`config.mk`:
```
export PLATFORM = ihp-sg13g2
export DESIGN_NAME = sevenseg_scan
export DESIGN_NICKNAME = d
export VERILOG_FILES = /design/src/rtl/stopwatch_pkg.sv /design/src/rtl/bcd_to_7seg.sv /design/src/rtl/sevenseg_scan.sv
export SDC_FILE = /design/constraint.sdc
export NUM_CORES = 1
export LEC_CHECK = 0
export BUFFER_PORTS_ARGS = -buffer_cell sg13g2_buf_1
export CAP_MARGIN = 25
export CORE_MARGIN = 24
export CORE_UTILIZATION = 37
export DETAILED_ROUTE_END_ITERATION = 10
export PLACE_DENSITY = 0.67
export SLEW_MARGIN = 5
export SYNTH_ARGS = -nofsm -noshare
export SYNTH_HDL_FRONTEND = slang
export SYNTH_HIERARCHICAL = 1
export SYNTH_SLANG_ARGS = --single-unit
```
`constraint.sdc`:
```
create_clock -name clk -period 1.6 [get_ports clk]
set_input_delay 0.08 -clock clk [delete_from_list [all_inputs] [get_ports clk]]
set_output_delay 0.08 -clock clk [all_outputs]
set_load 0.02 [all_outputs]
```
`src/rtl/stopwatch_pkg.sv`:
```
// stopwatch_pkg: shared display types and segment constants for the stopwatch.
package stopwatch_pkg;
  typedef logic [3:0] bcd_t;
  typedef logic [6:0] seg_t;
  typedef logic [1:0] digit_sel_t;
  localparam seg_t SEG_BLANK = 7'h7F;
  localparam seg_t SEG_DASH  = 7'h3F;
endpackage

```
`src/rtl/bcd_to_7seg.sv`:
```
// bcd_to_7seg: active-low BCD to seven-segment decoder, non-BCD shows a dash.
module bcd_to_7seg
  import stopwatch_pkg::*;
(
  input  bcd_t bcd,
  output seg_t seg
);
  always_comb begin
    case (bcd)
      4'd0: seg = 7'b1000000;
      4'd1: seg = 7'b1111001;
      4'd2: seg = 7'b0100100;
      4'd3: seg = 7'b0110000;
      4'd4: seg = 7'b0011001;
      4'd5: seg = 7'b0010010;
      4'd6: seg = 7'b0000010;
      4'd7: seg = 7'b1111000;
      4'd8: seg = 7'b0000000;
      4'd9: seg = 7'b0010000;
      default: seg = SEG_DASH;
    endcase
  end
endmodule

```
`src/rtl/sevenseg_scan.sv`:
```
// sevenseg_scan: 4-digit multiplexed 7-seg driver with per-frame digit snapshot.
// Optional LEADING_BLANK_EN darkens the leftmost digit when it is zero.
module sevenseg_scan
  import stopwatch_pkg::*;
#(
  parameter int TICKS_PER_DIGIT = 100_000
) (
  input  logic       clk,
  input  logic       reset,
  input  logic [3:0] d0,
  input  logic [3:0] d1,
  input  logic [3:0] d2,
  input  logic [3:0] d3,
  output logic [3:0] an,
  output logic [6:0] seg,
  output logic       dp
);
  localparam int CW = $clog2(TICKS_PER_DIGIT);
  logic [CW-1:0] div_cnt;
  digit_sel_t    sel;
  bcd_t          shadow [4];
  logic          first;
  logic          tick;
  logic          dark;
  seg_t          glyph;
  assign tick = div_cnt == CW'(TICKS_PER_DIGIT - 1);
  bcd_to_7seg u_dec (.bcd(shadow[sel]), .seg(glyph));
`ifdef LEADING_BLANK_EN
  assign dark = (sel == 2'd3) && (shadow[3] == 4'd0);
`else
  assign dark = 1'b0;
`endif
  // shadow reloads only at the frame boundary (or right after reset) so a frame is coherent
  always_ff @(posedge clk) begin
    if (reset) begin
      div_cnt <= '0;
      sel     <= '0;
      shadow  <= '{default: '0};
      first   <= 1'b1;
      an      <= 4'hF;
      seg     <= SEG_BLANK;
      dp      <= 1'b1;
    end else begin
      div_cnt <= tick ? '0 : div_cnt + 1'b1;
      sel     <= sel + digit_sel_t'(tick);
      if (first || (tick && sel == 2'd3)) shadow <= '{d0, d1, d2, d3};
      first   <= 1'b0;
      an      <= dark ? 4'hF : ~(4'b0001 << sel);
      seg     <= glyph;
      dp      <= dark | ~sel[0];
    end
  end
endmodule

```
==> results.ini, run 1 <==
[timing]
max_slew_margin_pct=88.7
tns_ns=0
fin_crit_sh_pct=83.9
hold_viol=0
post-route-min-period_ns=1.34
setup_slack_ns=0.257
clock_skew_ns=0.00751
worst_slew_pin_slew_ns=0.284
drv_fanout=0
final_max_slew_viol_count=0
rsz0062_at_grt=no
setup_viol=0
fmax_ghz=0.745

[critical_path]
cp_max_fo=6
critical_path.startpoint=div_cnt[0]$_SDFF_PP0_
regToRegEndpoint=div_cnt[16]$_SDFF_PP0_
end_kind=register
cp-endpoint=div_cnt[16]$_SDFF_PP0_
critPathLaunchType=register
cp_data_required_time_ns=1.71
worstRegToRegCells=5
crit_arrival_ns=1.45
timing.rr.start=div_cnt[0]$_SDFF_PP0_
critical_path_class=reg2reg
ff2ff_setup_slack_ns=0.26

[clock_network]
clk_latency_ns=0.23
numCtsBuffers=9
htreeDepth=3
cts_tree=built
post_cts_resized=0
root_buffer=buf_4
cts.sinks=48
hold_buffers=0
post-cts-setup-buffer-count=0
clkSlewWorstSetupHoldPaths_ns=0.05
cts_buffer_depth=2

[die]
die_w_um=155
die-height_um=155
rows=27
initial_core_util_pct=39.1
dieArea_mm2=0.0242
coreArea_mm2=0.0109
io_pins=30
tap_cells=0

[synthesis]
yosysSeqAreaShare_pct=55.1
synth_comb_area_leader=simple AND/OR/NAND/NOR gates
postSynthCellCount=221
yosys.area_share.simple_pct=22.6
synthXorXnorAreaFrac_pct=5.78
synth_top_area_share_pct=55.1
ys_ff_latch=48
synth_compound_area_share_pct=2.04
synth_top_area_cell=dfrbpq_1
synth_cell_types=28
syn_area_mm2=0.00427
yosysWarnings=4
synth_ff_type=dfrbpq_1
postSynthAreaPerCell_um2=19.3
synth.area.mux_share_pct=10.8
synth.top_cells.by_count=48 x dfrbpq_1, 37 x nor2b_1, 25 x nor2_1, 17 x mux2_1, 11 x nand2_1
yosys-top-cells-area=dfrbpq_1 55%, nor2b_1 7.9%, mux2_1 7.2%, nor2_1 4.3%, mux4_1 3.6%
post-synth-top-count-cell=dfrbpq_1

[worst_hold_path]
hp-class=in2reg

[place]
dpl_worst_slack_ns=0.272
gp_congestion=0.494
port_buffers=29
dpl.hpwl_mm=4.80

[routing]
drc=0
ant_nets=0
wl_mm=6.14
firstDrtPassIters=4
vias=1571
avgRoutedWirePerCell_um=19.7
viasPerCell=5.05
drtIter0Drc=91

[final_layout]
finalNetCount=331
antenna_cells=0
drive_gt1_share_pct=4.82
syn2layout_area_growth_pct=15.9
fin_util_pct=45.3
fill_cells=665

[power_and_ir_drop]
p_leak_nw=388
finalPower_w=0.00227
ir_drop_mv=3.32
switching_power_w=0.000339
p_seq_share_pct=73.3
p_comb_share_pct=6.6
cellPowerDensity_mw_per_mm2=459
power.switching_fraction_pct=15.0
p_int_w=0.00193
clockPowerShare_pct=20.1

[grt]
antenna_found_initial=0
grt_max_degree=9
overflow=0
grt_usage_pct=3.78
grt_pass1_vias=1717
grt_pass1_wl_mm=10.1

[status]
status=finished, final reports clean

[job]
maxCapViolations=0

==> power groups by stage <==
stage          Sequential [W]  Combinational, W  Clock, W
2_1_floorplan         0.00169          0.000108         0
3_3_place_gp          0.00168          0.000148         0
3_5_place_dp          0.00168          0.000151         0
4_1_cts               0.00166          0.000151  0.000475
5_1_grt               0.00166          0.000170  0.000519
6_report              0.00166          0.000150  0.000455
==> layout make-up <==
class	instances	area (um^2)	area share, %
multi-input cells	155	1760	35.5
clock buffers	9	131	2.64
inverters	7	38.1	0.770
flip-flops and latches	48	2350	47.5
repair buffers	44	319	6.46
tie cells	48	348	7.04
==> state kept, by name, summed over array words and instances (netlist names) <==
name / count
first: 1
seg: 7
sel: 2
dp: 1
div_cnt: 17
shadow: 16
an: 4
==> layout by cell type, fill, tap and decap left out <==
cell,instances
or2_1,9
buf_1,44
mux4_1,4
nand4_1,5
nand3_1,7
o21ai_1,4
buf_4,9
nor4_2,2
nand2_2,1
nor4_1,1
tiehi,48
nor2b_1,37
nor2_1,25
inv_1,7
xnor2_1,9
and2_1,1
nand2b_1,3
dfrbpq_1,48
and4_1,1
nand2_1,11
a21oi_1,2
nor2_2,3
a22oi_1,3
xor2_1,8
nor3_1,2
mux2_1,17
==> worst min path at each step <==
stage / endpoint / from / cells past startpoint / slack (ns)
final: shadow[10]$_SDFFE_PP0P_ / d1[2] / 3 / 0.1
after detailed placement: div_cnt[0]$_SDFF_PP0_ / div_cnt[0]$_SDFF_PP0_ / 1 / 0.32
after CTS: shadow[15]$_SDFFE_PP0P_ / d0[3] / 3 / 0.09
after global placement: div_cnt[0]$_SDFF_PP0_ / div_cnt[0]$_SDFF_PP0_ / 1 / 0.32
after floorplan: first$_DFF_P_ / reset / 0 / 0.11
after global routing: shadow[15]$_SDFFE_PP0P_ / d0[3] / 3 / 0.08
==> through the flow <==
step / instance area (um^2) / instances / hold slack (ns)
floorplan: 4610 / 268 / 0.112
global placement: 4820 / 302 / 0.320
detailed placement: 4820 / 302 / 0.323
CTS: 4950 / 311 / 0.0867
global route: 4950 / 311 / 0.0775
finish: 4950 / 311 / 0.0997
==> layer usage <==
metal | global-route usage (%) | up-vias | routed length [um]
Metal3 | 6.14 | 13 | 2850
Metal5 | 0 | - | 0
Metal2 | 9.34 | 654 | 3220
Metal1 | - | 904 | -
Metal4 | 0 | 0 | 67
==> critical path, cell delays in order, from the launching register on <==
cell      delay [ns]
dfrbpq_1        0.24
nand4_1         0.28
nor4_2          0.30
nand4_1         0.21
xor2_1          0.14
nor2_2          0.05
==> logic make-up after synthesis <==
kind of cell,Yosys count
XOR/XNOR,17
multiplexers,21
AO/OA/AOI/OAI,9
buffers and inverters,17
other,1
flip-flops,48
AND/OR/NAND/NOR,108
Power figures use the tool's default switching activity.
==> run 2: changes to the inputs <==
clock period = 1.35 ns   (was 1.6 ns; I/O delays follow)
==> run 2 against run 1 <==
Against the previous run:
- cell count rose by 1.3%
- worst hold slack got worse by 0.012 ns
- sequential power rose by 19%
- critical path depth did not move
- clock skew fell by 0.0023 ns
- non-clock buffer count rose by 4
- core utilization rose by 0.38 points
- sequential share of layout area fell by 0.40 points
- total power rose by 18%
- critical path type unchanged
- highest routed layer unchanged
==> results.ini, run 2 (synthesis results as in run 1) <==
[status]
status=finished, final reports clean  ; unchanged

[final_layout]
finish.instance_area_mm2=0.00499  ; was 0.00495 mm^2
top_regs=div_cnt x17, shadow x16, seg x7  ; unchanged
largest_reg_flops=17  ; unchanged
fill_cells=667  ; was 665
finalNetCount=335  ; was 331
regArea_mm2=0.00235  ; unchanged
antenna_cells=0  ; unchanged
top_register=div_cnt  ; unchanged
drive_gt1_share_pct=6.03  ; was 4.82%
multi_input_area_mm2=0.00176  ; unchanged
syn2layout_area_growth_pct=16.8  ; was 15.9%
final_cell_mix=48 x dfrbpq_1, 48 x tiehi, 44 x buf_1, 37 x nor2b_1, 25 x nor2_1  ; unchanged

[timing]
worst_slew_pin_slew_ns=0.221  ; was 0.284 ns
drv_fanout=0  ; unchanged
final_max_slew_viol_count=0  ; unchanged
clock_skew_ns=0.00520  ; was 0.00751 ns
max_slew_margin_pct=91.2  ; was 88.7%
hold_viol=0  ; unchanged
setup_viol=0  ; unchanged
post-route-min-period_ns=1.20  ; was 1.34 ns
tns_ns=0  ; unchanged
fmax_ghz=0.833  ; was 0.745 GHz
rsz0062_at_grt=no  ; unchanged
fin_crit_sh_pct=88.9  ; was 83.9%

[place]
gp_congestion=0.488  ; was 0.494
port_buffers=29  ; unchanged
dpl.hpwl_mm=4.64  ; was 4.80 mm
post_dp_cell_area_mm2=0.00486  ; was 0.00482 mm^2

[routing]
firstDrtPassIters=4  ; unchanged
drc=0  ; unchanged
ant_nets=0  ; unchanged
vias=1543  ; was 1,571
wl_metal3_mm=2.73  ; was 2.85 mm
avgRoutedWirePerCell_um=18.7  ; was 19.7 um
wl_metal2_mm=3.13  ; was 3.22 mm
wl_metal4_um=21  ; was 67 um
viasPerCell=4.90  ; was 5.05
wl_mm=5.88  ; was 6.14 mm
drtIter0Drc=64  ; was 91

[worst_hold_path]
hp-class=in2reg  ; unchanged

[clock_network]
clkSlewWorstSetupHoldPaths_ns=0.04  ; was 0.05 ns
clk_latency_ns=0.23  ; about the same
cts_tree=built  ; unchanged
numCtsBuffers=9  ; unchanged
hold_buffers=0  ; unchanged
htreeDepth=3  ; unchanged
post_cts_resized=0  ; unchanged
root_buffer=buf_4  ; unchanged
post-cts-setup-buffer-count=0  ; unchanged
cts_buffer_depth=2  ; unchanged
cts.sinks=48  ; unchanged

[job]
maxCapViolations=0  ; unchanged

[critical_path]
cpMostUsedCell=or2_1  ; was nand4_1
cpPeakStageDelay_ns=0.38  ; was 0.30 ns
critPathLaunchType=register  ; unchanged
cp_data_required_time_ns=1.46  ; was 1.71 ns
crit_chain=mux4_1 > or2_1 > nand2_1 > nand3_1 > or2_1  ; was nand4_1 > nor4_2 > nand4_1 > xor2_1 > nor2_2
slowest_stage=mux4_1  ; was nor4_2
cp_max_fo=8  ; was 6
crit_arrival_ns=1.31  ; was 1.45 ns
end_kind=register  ; unchanged
ff2ff_setup_slack_ns=0.15  ; was 0.26 ns
critical_path_class=reg2reg  ; unchanged

[grt]
grt_max_degree=9  ; unchanged
grt_use_metal2_pct=8.83  ; was 9.34%
overflow=0  ; unchanged
metal4_usage_pct=0  ; unchanged
grt_usage_pct=3.62  ; was 3.78%
grt.busiest_layer=Metal2  ; unchanged
metal3_usage_pct=5.95  ; was 6.14%
grt_pass1_wl_mm=9.62  ; was 10.1 mm
grt_pass1_vias=1685  ; was 1,717
antenna_found_initial=0  ; unchanged

[die]
io_pins=30  ; unchanged
coreArea_mm2=0.0109  ; unchanged
tap_cells=0  ; unchanged
rows=27  ; unchanged
die_w_um=155  ; unchanged
initial_core_util_pct=39.1  ; unchanged
dieArea_mm2=0.0242  ; unchanged
die-height_um=155  ; unchanged

[power_and_ir_drop]
cellPowerDensity_mw_per_mm2=537  ; was 459 mW/mm^2
ir_drop_mv=3.35  ; was 3.32 mV
p_leak_nw=387  ; was 388 nW

## run 2: cell types whose count changed in the layout (fill, tap and decap cells not counted), sizes merged
cell / previous run / this run
buf: 53 / 57
## run 2: routing by layer
layer	share of wire, %	up-vias
Metal1	-	910
Metal3	46	5
Metal5	0	-
Metal2	53	628
Metal4	0.36	0
## run 2: critical path: cells and delay by family, from the launching register on
kind	cells	cell delay [ns]
flip-flops	1	0.32
multiplexers	1	0.38
AND/OR/NAND/NOR	4	0.39
## run 2: metrics by stage
stage / hold WS, ns / std cells / util (%) / power (W) / worst slack (ns)
after global placement: 0.319 / 306 / 44.5 / 0.00217 / 0.160
after detailed placement: 0.324 / 306 / 44.5 / 0.00218 / 0.147
after global routing: 0.0666 / 315 / 45.7 / 0.00279 / 0.0343
final: 0.0880 / 315 / 45.7 / 0.00268 / 0.150
after floorplan: 0.0997 / 268 / - / 0.00213 / 0.249
after CTS: 0.0778 / 315 / 45.7 / 0.00271 / 0.131
## run 2: where the power goes
group	total, W	internal [W]	switching (W)
Combinational	0.000179	0.0000884	0.0000909
Clock	0.000527	0.000245	0.000282
Sequential	0.00197	0.00195	0.0000171
Total	0.00268	0.00229	0.000390
## run 2: worst paths after layout
path	endpoint	cells after the start	start
setup reg to reg	seg[3]$_SDFF_PP1_	5	sel[0]$_SDFF_PP0_
setup / recovery	seg[3]$_SDFF_PP1_	5	sel[0]$_SDFF_PP0_
hold / removal	shadow[13]$_SDFFE_PP0P_	3	d0[1]
hold reg to reg	div_cnt[0]$_SDFF_PP0_	1	div_cnt[0]$_SDFF_PP0_
## run 2: layout make-up
class	count	area share [%]
clock buffer	9	2.62
timing repair buffer	48	7.24
sequential	48	47.1
tie	48	6.98
multi-input combinational	155	35.2
inverter	7	0.764
